==> src/rtl/intersection_arbiter_pkg.sv <==
// Shared types and default timing for the intersection arbiter.
// All durations are counted in tick strobes, not clock cycles.
package intersection_arbiter_pkg;

    typedef enum logic [1:0] {
        IDLE   = 2'd0,
        GREEN  = 2'd1,
        YELLOW = 2'd2,
        ALLRED = 2'd3
    } state_t;

    localparam int DEF_N_APP       = 4;
    localparam int DEF_T_MIN_GREEN = 4;
    localparam int DEF_T_MAX_GREEN = 12;
    localparam int DEF_T_YELLOW    = 2;
    localparam int DEF_T_ALLRED    = 1;
    localparam int DEF_T_WALK      = 6;
    localparam int TIMER_W         = 8;

endpackage

==> src/rtl/intersection_arbiter_rr_pick.sv <==
// Round-robin selector: first pending index after grant_idx, wrapping,
// so grant_idx itself is considered last.
module rr_pick #(
    parameter int N_APP = 4,
    parameter int IDX_W = 2
) (
    input  logic [N_APP-1:0] pend,
    input  logic [IDX_W-1:0] grant_idx,
    output logic             valid,
    output logic [IDX_W-1:0] next_idx
);

    int               j;
    logic [IDX_W-1:0] idx;

    // Scan from farthest to nearest so the nearest pending index wins.
    always_comb begin
        valid    = 1'b0;
        next_idx = grant_idx;
        j        = 0;
        idx      = '0;
        for (int off = N_APP; off >= 1; off--) begin
            j = int'(grant_idx) + off;
            if (j >= N_APP) j = j - N_APP;
            idx = IDX_W'(j);
            if (pend[idx]) begin
                valid    = 1'b1;
                next_idx = idx;
            end
        end
    end

endmodule

==> src/rtl/intersection_arbiter.sv <==
// Traffic-light arbiter for N_APP approaches sharing one intersection,
// with round-robin service, min/max green and pedestrian walk phases.
module intersection_arbiter
    import intersection_arbiter_pkg::*;
#(
    parameter int N_APP       = DEF_N_APP,
    parameter int T_MIN_GREEN = DEF_T_MIN_GREEN,
    parameter int T_MAX_GREEN = DEF_T_MAX_GREEN,
    parameter int T_YELLOW    = DEF_T_YELLOW,
    parameter int T_ALLRED    = DEF_T_ALLRED,
    parameter int T_WALK      = DEF_T_WALK
) (
    input  logic                     clk,
    input  logic                     rst,
    input  logic                     tick,
    input  logic [N_APP-1:0]         req,
    input  logic [N_APP-1:0]         ped_req,
    output logic [N_APP-1:0]         green,
    output logic [N_APP-1:0]         yellow,
    output logic [N_APP-1:0]         red,
    output logic [N_APP-1:0]         walk,
    output logic [$clog2(N_APP)-1:0] grant_idx,
    output logic                     busy
);

    localparam int IDX_W = $clog2(N_APP);
    localparam logic [TIMER_W:0]   MIN_C    = (TIMER_W+1)'(T_MIN_GREEN);
    localparam logic [TIMER_W:0]   MAX_C    = (TIMER_W+1)'(T_MAX_GREEN);
    localparam logic [TIMER_W:0]   YEL_C    = (TIMER_W+1)'(T_YELLOW);
    localparam logic [TIMER_W:0]   ALLRED_C = (TIMER_W+1)'(T_ALLRED);
    localparam logic [TIMER_W-1:0] WALK_C   = TIMER_W'(T_WALK);

    state_t             state, state_n;
    logic [IDX_W-1:0]   grant_q, grant_n;
    logic [TIMER_W-1:0] timer, timer_n;
    logic [TIMER_W:0]   cnt1;
    logic               walk_en, walk_en_n;
    logic [N_APP-1:0]   ped_lat, clr_mask;
    logic [N_APP-1:0]   pend, others;
    logic               pick_valid;
    logic [IDX_W-1:0]   pick_idx;
    logic               green_exit;

    assign pend   = req | ped_lat;
    assign others = pend & ~(N_APP'(1) << grant_q);
    assign cnt1   = {1'b0, timer} + (TIMER_W+1)'(1);
    assign green_exit = tick && (|others) &&
                        ((cnt1 >= MAX_C) || ((cnt1 >= MIN_C) && !req[grant_q]));

    rr_pick #(.N_APP(N_APP), .IDX_W(IDX_W)) u_rr_pick (
        .pend      (pend),
        .grant_idx (grant_q),
        .valid     (pick_valid),
        .next_idx  (pick_idx)
    );

    always_ff @(posedge clk or negedge rst) begin
        if (!rst) begin
            state   <= IDLE;
            grant_q <= IDX_W'(N_APP - 1);
            timer   <= '0;
            walk_en <= 1'b0;
            ped_lat <= '0;
        end else begin
            state   <= state_n;
            grant_q <= grant_n;
            timer   <= timer_n;
            walk_en <= walk_en_n;
            ped_lat <= (ped_lat & ~clr_mask) | ped_req;
        end
    end

    // Entering GREEN captures the walk request and clears that approach's latch.
    always_comb begin
        state_n   = state;
        grant_n   = grant_q;
        timer_n   = timer;
        walk_en_n = walk_en;
        clr_mask  = '0;
        case (state)
            IDLE: begin
                if (pick_valid) begin
                    state_n   = GREEN;
                    grant_n   = pick_idx;
                    timer_n   = '0;
                    walk_en_n = ped_lat[pick_idx];
                    clr_mask  = N_APP'(1) << pick_idx;
                end
            end
            GREEN: begin
                if (green_exit) begin
                    state_n = YELLOW;
                    timer_n = '0;
                end else if (tick && (cnt1 <= MAX_C)) begin
                    timer_n = cnt1[TIMER_W-1:0];
                end
            end
            YELLOW: begin
                if (tick) begin
                    if (cnt1 >= YEL_C) begin
                        state_n = ALLRED;
                        timer_n = '0;
                    end else begin
                        timer_n = cnt1[TIMER_W-1:0];
                    end
                end
            end
            ALLRED: begin
                if (tick) begin
                    if (cnt1 >= ALLRED_C) begin
                        timer_n   = '0;
                        walk_en_n = 1'b0;
                        if (pick_valid) begin
                            state_n   = GREEN;
                            grant_n   = pick_idx;
                            walk_en_n = ped_lat[pick_idx];
                            clr_mask  = N_APP'(1) << pick_idx;
                        end else begin
                            state_n = IDLE;
                        end
                    end else begin
                        timer_n = cnt1[TIMER_W-1:0];
                    end
                end
            end
            default: state_n = IDLE;
        endcase
    end

    always_comb begin
        green  = '0;
        yellow = '0;
        red    = '1;
        walk   = '0;
        case (state)
            GREEN: begin
                green[grant_q] = 1'b1;
                red[grant_q]   = 1'b0;
                if (walk_en && (timer < WALK_C)) walk[grant_q] = 1'b1;
            end
            YELLOW: begin
                yellow[grant_q] = 1'b1;
                red[grant_q]    = 1'b0;
            end
            default: ;
        endcase
    end

    assign grant_idx = grant_q;
    assign busy      = (state != IDLE);

endmodule

==> config.mk <==
export PLATFORM = asap7
export DESIGN_NAME = intersection_arbiter
export DESIGN_NICKNAME = d
export VERILOG_FILES = /design/src/rtl/intersection_arbiter_pkg.sv /design/src/rtl/intersection_arbiter_rr_pick.sv /design/src/rtl/intersection_arbiter.sv
export SDC_FILE = /design/constraint.sdc
export NUM_CORES = 1
export LEC_CHECK = 0
export BUFFER_PORTS_ARGS = -buffer_cell BUFx2_ASAP7_75t_R
export CORE_ASPECT_RATIO = 0.8
export CORE_MARGIN = 1
export CORE_UTILIZATION = 50
export CORNER = BC
export DETAILED_ROUTE_END_ITERATION = 10
export HOLD_SLACK_MARGIN = 10.0
export PLACE_DENSITY = 0.83
export SYNTH_ARGS = -nofsm -noshare
export SYNTH_HDL_FRONTEND = slang
export SYNTH_SLANG_ARGS = --single-unit
==> constraint.sdc <==
# times in ps, capacitances in fF
create_clock -name clk -period 210 [get_ports clk]
set_input_delay 31.5 -clock clk [delete_from_list [all_inputs] [get_ports clk]]
set_output_delay 31.5 -clock clk [all_outputs]
set_load 2 [all_outputs]
======== After elaboration in Yosys (flattened, before gate mapping) ========
Cells that the tools add are included.
word-level totals
  flip-flop bits (word level) ............. 17
  bits of input ports ..................... 11
  output and inout port bits .............. 19
  logic and storage cells ................. 127
cells by class
  $add $sub $neg .......................... 9
  $lt $le $gt $ge ......................... 17
  equal/unequal tests ..................... 10
  shift operators ......................... 2
  multiplexer cells ....................... 60
  bitwise gates (word level) .............. 7
  reduce and logical (&&, ||, !) cells .... 17
operators with widths
  operator               count
  $mux W8                7
  $mux W2                17
  $mux W4                8
  $pmux W8 S4            1
  $lt A2 B3 Y1 const B   6
  $mux W1                16
  $bmux W1 S2            6
  $ne A2 B2 Y1 const B   6
  $not A4 Y4             3
  $add A8 B1 Y9 const B  1
  $ge A3 B3 Y1 const B   3
  $ge A9 B1 Y1 const B   1
  $ge A9 B2 Y1 const B   1
  $ge A9 B3 Y1 const B   1
  $ge A9 B4 Y1 const B   1
  $le A9 B4 Y1 const B   1
  $and A4 B4 Y4          2
  $lt A8 B3 Y1 const B   1
  $or A4 B4 Y4           2
  $pmux W2 S4            1
  $pmux W4 S2            1
  $reduce_and A4 Y1      2
  $shl A1 B2 Y4 const A  2
  $sub A2 B1 Y2 const B  4
  other kinds (20)       28

======== Logic depth before layout (Yosys ltp) ========
Gate-level depths: netlist of run 1.
  word-level depth ........................ 17
  gate-level depth with buffers ........... 8

======== Cells and area by module ========
A second synthesis of run 1 with hierarchy kept.
unflattened totals
  cells, all modules ...................... 163
  area total of the unflattened synthesis .. 19.639 µm²
modules (own cells, without submodules)
  module                times used  cells each  area an instance (µm²)
  intersection_arbiter  1           148         18.123
  rr_pick               1           15          1.516

======== Least setup slack after synthesis of run 1 ========
Ideal clock, no wire load.
  path type ............................... register -> register
  from .................................... register ped_lat[2]
  to ...................................... register timer[2]
  setup time .............................. 14.8 ps
  arrival ................................. 189.8 ps
  required time ........................... 195.2 ps
  path slack .............................. 5.4 ps
  cell stages (with the launch flop) ...... 8
  period minus slack after synthesis ...... 204.6 ps
  path through ............................ DFFASRHQNx1 > INVx3 > OR4x1 > AND2x2 > AO32x1 > AOI21x1 > AND5x1 > AO221x2
between the ends
  longest elaborated chain between the ends .. 9
  elaborated cells on any way between the ends .. 22
ends and longest elaborated chain
  element                             line                                source
  from (decl)                         intersection_arbiter.sv:38          logic [N_APP-1:0] ped_lat, clr_mask;
  from (signal assigned)              intersection_arbiter.sv:69          ped_lat <= (ped_lat & ~clr_mask) | ped_req;
  $or A4 B4 Y4 (*)                    intersection_arbiter.sv:44          assign pend = req | ped_lat;
  $bmux W1 S2                         intersection_arbiter_rr_pick.sv:26  if (pend[idx]) begin
  $mux W1 (implied by the code)       intersection_arbiter_rr_pick.sv:26
  $mux W1 (4 in a row)                intersection_arbiter_rr_pick.sv:26
  $ne A2 B2 Y1 (no source line)       --
  $reduce_and A4 Y1 (no source line)  --
  to (signal assigned)                intersection_arbiter.sv:67          timer <= timer_n;
  to (decl)                           intersection_arbiter.sv:35          logic [TIMER_W-1:0] timer, timer_n;
Every way passes the cells marked *; elsewhere a longest branch is shown, timed or not. The select of a mux whose other input is x is not followed.
A chain may end at the register's enable or synchronous reset.

======== Worst setup path after layout of run 1 ========
  from .................................... register grant_q[0] (netlist: grant_idx[0])
  to ...................................... register timer[7]
between the ends
  longest elaborated chain between the ends .. 11
  elaborated cells on any way between the ends .. 44
ends and longest elaborated chain
  element                                        line                                source
  from (decl)                                    intersection_arbiter.sv:34          logic [IDX_W-1:0] grant_q, grant_n;
  from (signal assigned)                         intersection_arbiter.sv:60          grant_q <= IDX_W'(N_APP - 1);
  from (signal assigned)                         intersection_arbiter.sv:66          grant_q <= grant_n;
  $add A2 B3 Y4                                  intersection_arbiter_rr_pick.sv:23  j = int'(grant_idx) + off;
  $ge A4 B3 Y1 or $sub A2 B1 Y2 (tied branches)  intersection_arbiter_rr_pick.sv:24  if (j >= N_APP) j = j - N_APP;
  $mux W2                                        intersection_arbiter_rr_pick.sv:24
  $bmux W1 S2                                    intersection_arbiter_rr_pick.sv:26
  $mux W1 (implied by the code)                  intersection_arbiter_rr_pick.sv:26
  $mux W1 (4 in a row)                           intersection_arbiter_rr_pick.sv:26
  $ne A2 B2 Y1 (no source line)                  --
  $reduce_and A4 Y1 (no source line)             --
Parallel ways exist; a longest one is shown, timed or not. The select of a mux whose other input is x is not followed.

==> results of run 1 <==
-- layer usage --
metal | vias up | routed length, um
M1 | 701 | -
M2 | 968 | 160
M3 | 119 | 212
M4 | 18 | 49
M5 | 0 | 11
M6 | 0 | 0
M7 | - | 0
-- worst max-delay path by stage --
stage | to | slack [ps]
floorplan | timer[2] | 5
global placement | timer[2] | 4
detailed placement | timer[2] | 2
global route | walk[3] | -4
CTS | red[1] | -3
finish | timer[7] | -0.2
-- timing repair --
action | 4_1_cts | 5_1_grt
endpoints found under the setup margin | 9 | 14
hold buffers | 5 | 0
pin swaps | 5 | 7
gates resized for setup | 7 | 8
hold endpoints to repair | 19 | 0
setup buffers | 9 | 8
cloned | 0 | 0
-- where the power goes --
part	internal, mW	switching [mW]	total [mW]	leakage [nW]
registers	0.146	0.0290	0.175	1.94
logic	0.345	0.335	0.680	14.8
clock network	0.0514	0.0417	0.0932	0.359
-- placed cells by master, fill, tap and decap left out, types with 2 or more instances in the layout --
| cell | netlist | layout |
|---|---|---|
| BUFx3 | 1 | 36 |
| OA211x2 | 7 | 7 |
| AND4x1 | 4 | 3 |
| INVx3 | 3 | 3 |
| OR3x1 | 6 | 6 |
| BUFx2 | 6 | 30 |
| DFFASRHQNx1 | 17 | 17 |
| AND3x1 | 13 | 11 |
| AND2x2 | 11 | 9 |
| OAI21x1 | 5 | 5 |
| AO32x1 | 3 | 3 |
| AND3x4 | 0 | 2 |
| AOI21x1 | 4 | 4 |
| OA21x2 | 8 | 8 |
| OAI22x1 | 2 | 2 |
| TIEHIx1 | 1 | 17 |
| INVx2 | 3 | 4 |
| NOR2x1 | 8 | 7 |
| AND2x4 | 0 | 2 |
| AO21x1 | 13 | 13 |
| OR3x2 | 2 | 2 |
| OR2x2 | 9 | 9 |
| NAND2x1 | 10 | 10 |
| INVx1 | 19 | 18 |
-- kinds of logic (layout without fill, tap and decap cells) --
kind of cell,Yosys count,in the layout,synth area share
AO/OA/AOI/OAI,47,47,0.269
flip-flops,17,17,0.330
AND/OR/NAND/NOR,67,67,0.309
other,1,17,0.00224
buffers and inverters,32,93,0.0895
-- state kept, by name, indices dropped and copies added (netlist names) --
name / count
state: 2
ped_lat: 4
walk_en: 1
timer: 8
grant_idx: 2
-- cell type report --
cell class | count | area share
repair buffers | 64 | 0.195
flip-flops and latches | 17 | 0.238
well taps | 40 | 0.0431
tie cells | 17 | 0.0275
clock buffers | 4 | 0.0167
inverters | 25 | 0.0458
multi-input cells | 114 | 0.434
-- worst register-to-register path, delay by kind of cell, from the launching register on --
kind	cells	stage delay (ps)
AND/OR/NAND/NOR	1	24
flip-flops	1	58
AO/OA/AOI/OAI	6	114
-- synth_stat cells, types with 2 or more instances --
cell         number
INVx1            19
INVx3             3
BUFx2             6
AND2x2           11
OA211x2           7
OAI21x1           5
NOR2x1            8
AOI21x1           4
OR3x1             6
NAND2x1          10
AND3x1           13
OR2x2             9
OR3x2             2
AO21x1           13
OAI22x1           2
DFFASRHQNx1      17
AND4x1            4
INVx2             3
OA21x2            8
AO32x1            3
-- per-stage QoR --
step	setup slack (ps)	util	power (mW)	instance area [um^2]	hold WS (ps)
floorplan	5.39	-	0.621	20.3	5.71
global placement	4.46	0.647	0.752	24.1	39.4
detailed placement	1.77	0.647	0.756	24.1	39.3
CTS	-2.80	0.699	0.896	26.1	13.8
global route	-3.98	0.725	0.978	27.0	11.9
finish	-0.223	0.725	0.948	27.0	12.0
==> results_dict.tcl, run 1 <==
set metrics [dict create \
    power.leakage_nw 17.1 \
    ant_nets 0 \
    overflow 0 \
    multiInputGateArea_um2 11.7 \
    gp_congestion 0.520 \
    clockRootBuffer "BUFx2" \
    setup_violations 2 \
    dieArea_um2 68.3 \
    finalCritPeriodShare 1.00 \
    syn_area_per_cell_um2 0.119 \
    syn_to_final_growth_pct 38.3 \
    drc 0 \
    drtIter0Drc 65 \
    crit_path_end_kind "flop" \
    grt_start_max_net_pins 18 \
    use_m4 0.0272 \
    clk_path_buf_depth 2 \
    io_buffers 29 \
    hp-class "input port to async pin" \
    cp_common_cell "OA211x2" \
    core_area_um2 37.3 \
    peakVddDrop_mv 7.56 \
    cts_made_buffers 3 \
    criticalPathCategory "flop to flop" \
    cp_slowest_cell "DFFASRHQNx1" \
    clk_pin_slew_ps 26 \
    ys_seq_area_frac 0.330 \
    yosysWarnings 1 \
    cpLargestDelayFamily "compound AO/OA/AOI/OAI gates" \
    cp.depth 7 \
    cts_tree "done" \
    synth_area_leaders "DFFASRHQNx1 33%, AND3x1 5.8%, AO21x1 5.8%" \
    crit_path_max_incr_delay_ps 58 \
    via_count 1806 \
    antenna_cells 0 \
    rsz0062_at_grt "yes" \
    setup_slack_ps -0.223 \
    drv_slew 0 \
    grt.m2_usage 0.185 \
    power_density_nw_per_um2 35000 \
    clock_skew_ps 4.06 \
    grt_pass1_wl_um 680 \
    cp_num_buf_inv 0 \
    globalRoute.busiestLayer "M2" \
    start_util 0.524 \
    boundaryPins 30 \
    yosys_register_bits 17 \
    fin_tns_setup_ps -0.420 \
    crit_path_start_kind "flop" \
    synth_top_area_frac 0.330 \
    crit_start "grant_idx[0]" \
    cap_violations 0 \
    grt_use_total 0.0764 \
    synthesis.area_um2 19.6 \
    totalWireLength_um 433 \
    postSynthCellCount 164 \
    rows 20 \
    r2r_end "timer[7]" \
    grt_pass1_vias 1536 \
    worst_ep_required_time_ps 231 \
    drive_gt1_frac 0.502 \
    synth.distinct_cells 31 \
    reg2reg_depth 7 \
    yosys.area.top_type "DFFASRHQNx1" \
    r2r-start "grant_idx[0]" \
    nets 253 \
    layout.cells.non_filler 281 \
    r2r_setup_slack_ps -0.2 \
    grt_use_m3 0.145 \
    period_needed_ps 210 \
    finalHoldViolCount 0 \
    status "finished, violations left" \
    crit_path_cell_trace "OR2x2 > OA211x2 > AO21x1 > OAI21x1 > AO21x2 > OA211x2 > OA21x2" \
    ys.flop_type "DFFASRHQNx1" \
    die_x_um 8.99 \
    fmaxAchievable_mhz 4760 \
    cts_sinks 17 \
    dp_cells 255 \
    fp.dieH_um 7.59 \
    async_reset_ff_frac 1.00 \
    worstPathMaxFanout 5 \
    violations "setup timing" \
    first_pass_iters 3 \
    worstPathArrival_ps 231 \
    dp_hpwl_um 310 \
    fillCellCount 190 \
    avgViaCountPerCell 6.43 \
    tightest_slew_ps 60.7 \
    wl_per_cell_um 1.54 \
    slew_headroom 0.810 \
    htreeDepth 1 \
    regArea_um2 6.44 \
    clk_latency_ps 35 \
]
Note: power is estimated with default switching activity, not from simulation.
==> inputs of run 2 (changes only) <==
--- a/config.mk
+++ b/config.mk
@@ -5,14 +5,14 @@
 export SDC_FILE = /design/constraint.sdc
 export NUM_CORES = 1
 export LEC_CHECK = 0
-export BUFFER_PORTS_ARGS = -buffer_cell BUFx2_ASAP7_75t_R
 export CORE_ASPECT_RATIO = 0.8
 export CORE_MARGIN = 1
-export CORE_UTILIZATION = 50
+export CORE_UTILIZATION = 55
 export CORNER = BC
 export DETAILED_ROUTE_END_ITERATION = 10
+export DONT_BUFFER_PORTS = 1
 export HOLD_SLACK_MARGIN = 10.0
-export PLACE_DENSITY = 0.83
+export PLACE_DENSITY = 0.82
 export SYNTH_ARGS = -nofsm -noshare
 export SYNTH_HDL_FRONTEND = slang
 export SYNTH_SLANG_ARGS = --single-unit
==> run 2 against run 1 <==
Worst setup slack better by 2.6 ps. The flow now finishes without violations. Final cell count down 10%. Count of clock-buffer cells in the layout unchanged. Largest power group unchanged.
==> results_dict.tcl, run 2 (synthesized netlist as in run 1, its figures left out) <==
set metrics [dict create \
    status "finished clean" \
    htreeDepth 1 \
    period_needed_ps 208 \
    fillCellCount 163 \
    antenna_cells 0 \
    avgViaCountPerCell 6.77 \
    reg2reg_depth 8 \
    peakVddDrop_mv 6.63 \
    cts_sinks 17 \
    clk_latency_ps 33 \
    fmaxAchievable_mhz 4820 \
    grt_pass1_vias 1521 \
    power_mw 0.859 \
    totalWireLength_um 432 \
    die_x_um 8.67 \
    worstHoldPathCells 2 \
    largest_reg_flops 8 \
    crit_path_max_incr_delay_ps 46 \
    via_count 1713 \
    cp_num_buf_inv 2 \
    wl_per_cell_um 1.71 \
    io_buffers 0 \
    grt_start_max_net_pins 18 \
    fin_tns_setup_ps 0 \
    hp-class "input port to flop" \
    rsz0062_at_grt "yes" \
    worst_ep_required_time_ps 230 \
    finalHoldViolCount 0 \
    drv_slew 0 \
    slew_headroom 0.814 \
    multiInputGateArea_um2 11.5 \
    core_area_um2 33.8 \
    clockRootBuffer "BUFx2" \
    dp_hpwl_um 332 \
    mostFrequentLayoutCells "26 x BUFx3, 18 x INVx1, 17 x DFFASRHQNx1, 17 x TIEHIx1, 16 x BUFx2" \
    cap_violations 0 \
    clk_pin_slew_ps 22 \
    r2r_end "timer[2]" \
    hp-start "tick" \
    hold_ws_ps 13.3 \
    cp_slowest_cell "DFFASRHQNx1" \
    overflow 0 \
    criticalPathCategory "flop to flop" \
    min_to "timer[2]" \
    first_pass_iters 3 \
    drc 0 \
    fp.dieH_um 7.33 \
    top_regs "timer (8), ped_lat (4)" \
    dieArea_um2 63.5 \
    tightest_slew_ps 59.6 \
    cts_tree "done" \
    power.leakage_nw 14.3 \
    drive_gt1_frac 0.442 \
    crit_path_end_kind "flop" \
    final_common_cell "BUFx3" \
    regArea_um2 6.44 \
    drtIter0Drc 89 \
    boundaryPins 30 \
    worstPathMaxFanout 4 \
    clk_path_buf_depth 2 \
    grt_use_total 0.0867 \
    finalCritPeriodShare 0.989 \
    cpLargestDelayFamily "compound AO/OA/AOI/OAI gates" \
    power_density_nw_per_um2 35100 \
    worstPathArrival_ps 227 \
    ant_nets 0 \
    clock_skew_ps 2.90 \
    cts_made_buffers 3 \
    start_util 0.579 \
    setup_violations 0 \
    gp_congestion 0.533 \
    rows 19 \
    syn_to_final_growth_pct 25.1 \
    r2r-start "grant_idx[1]" \
    r2r_setup_slack_ps 2 \
    top_register "timer" \
    nets 227 \
    crit_path_start_kind "flop" \
    crit_path_cell_trace "BUFx3 > INVx3 > OR3x2 > AO21x1 > AO32x1 > AOI21x1 > AND5x1 > AO221x2" \
    grt_pass1_wl_um 698 \
]
run 2: timing repair:
item / CTS / global route
hold endpoints to repair: 22 / 1
hold buffers: 11 / 1
pin swaps: 0 / 8
setup buffers: 3 / 8
endpoints found under the setup margin: 6 / 12
resized for setup: 0 / 7
run 2: final cells by class:
cell class	instances	area share
well taps	38	0.0453
flip-flops and latches	17	0.263
repair buffers	38	0.129
inverters	25	0.0507
multi-input cells	114	0.470
tie cells	17	0.0304
clock buffers	4	0.0119
run 2: per-stage QoR:
| step | worst slack, ps | std cells | cell area (um^2) | utilization |
|---|---|---|---|---|
| after floorplan | 5.39 | 180 | 20.3 | - |
| after global placement | 8.52 | 226 | 22.1 | 0.655 |
| after detailed placement | 4.41 | 226 | 22.1 | 0.655 |
| after CTS | 0.792 | 244 | 23.5 | 0.695 |
| after global routing | -1.64 | 253 | 24.5 | 0.724 |
| final | 2.37 | 253 | 24.5 | 0.724 |
run 2: per-layer routing:
| layer | share of wire | wire length (um) | up-vias | global-route usage |
|---|---|---|---|---|
| M5 | 0.030 | 13 | 0 | 0.0245 |
| M1 | - | - | 649 | - |
| M6 | 0 | 0 | 0 | 0 |
| M4 | 0.16 | 71 | 14 | 0.0351 |
| M7 | 0 | 0 | - | 0 |
| M2 | 0.35 | 150 | 896 | 0.193 |
| M3 | 0.46 | 197 | 154 | 0.171 |
run 2: how the worst max path moves through the flow:
stage,start,end,slack (ps),depth (start not counted)
detailed placement,ped_lat[2],timer[2],4,7
CTS,ped_lat[2],timer[2],0.8,7
global placement,ped_lat[2],timer[2],9,7
floorplan,ped_lat[2],timer[2],5,7
finish,grant_idx[1],timer[2],2,8
global route,ped_lat[0],timer[2],-2,7
run 2: worst register-to-register path: stages, from the launching register on:
cell and delay (ps):
DFFASRHQNx1 46, BUFx3 19, INVx3 6, OR3x2 21
AO21x1 15, AO32x1 26, AOI21x1 15, AND5x1 30
AO221x2 17
run 2: power by group:
| part | internal (mW) | switching [mW] |
|---|---|---|
| registers | 0.146 | 0.0290 |
| clock network | 0.0255 | 0.0381 |
| logic | 0.302 | 0.319 |
| total | 0.473 | 0.386 |
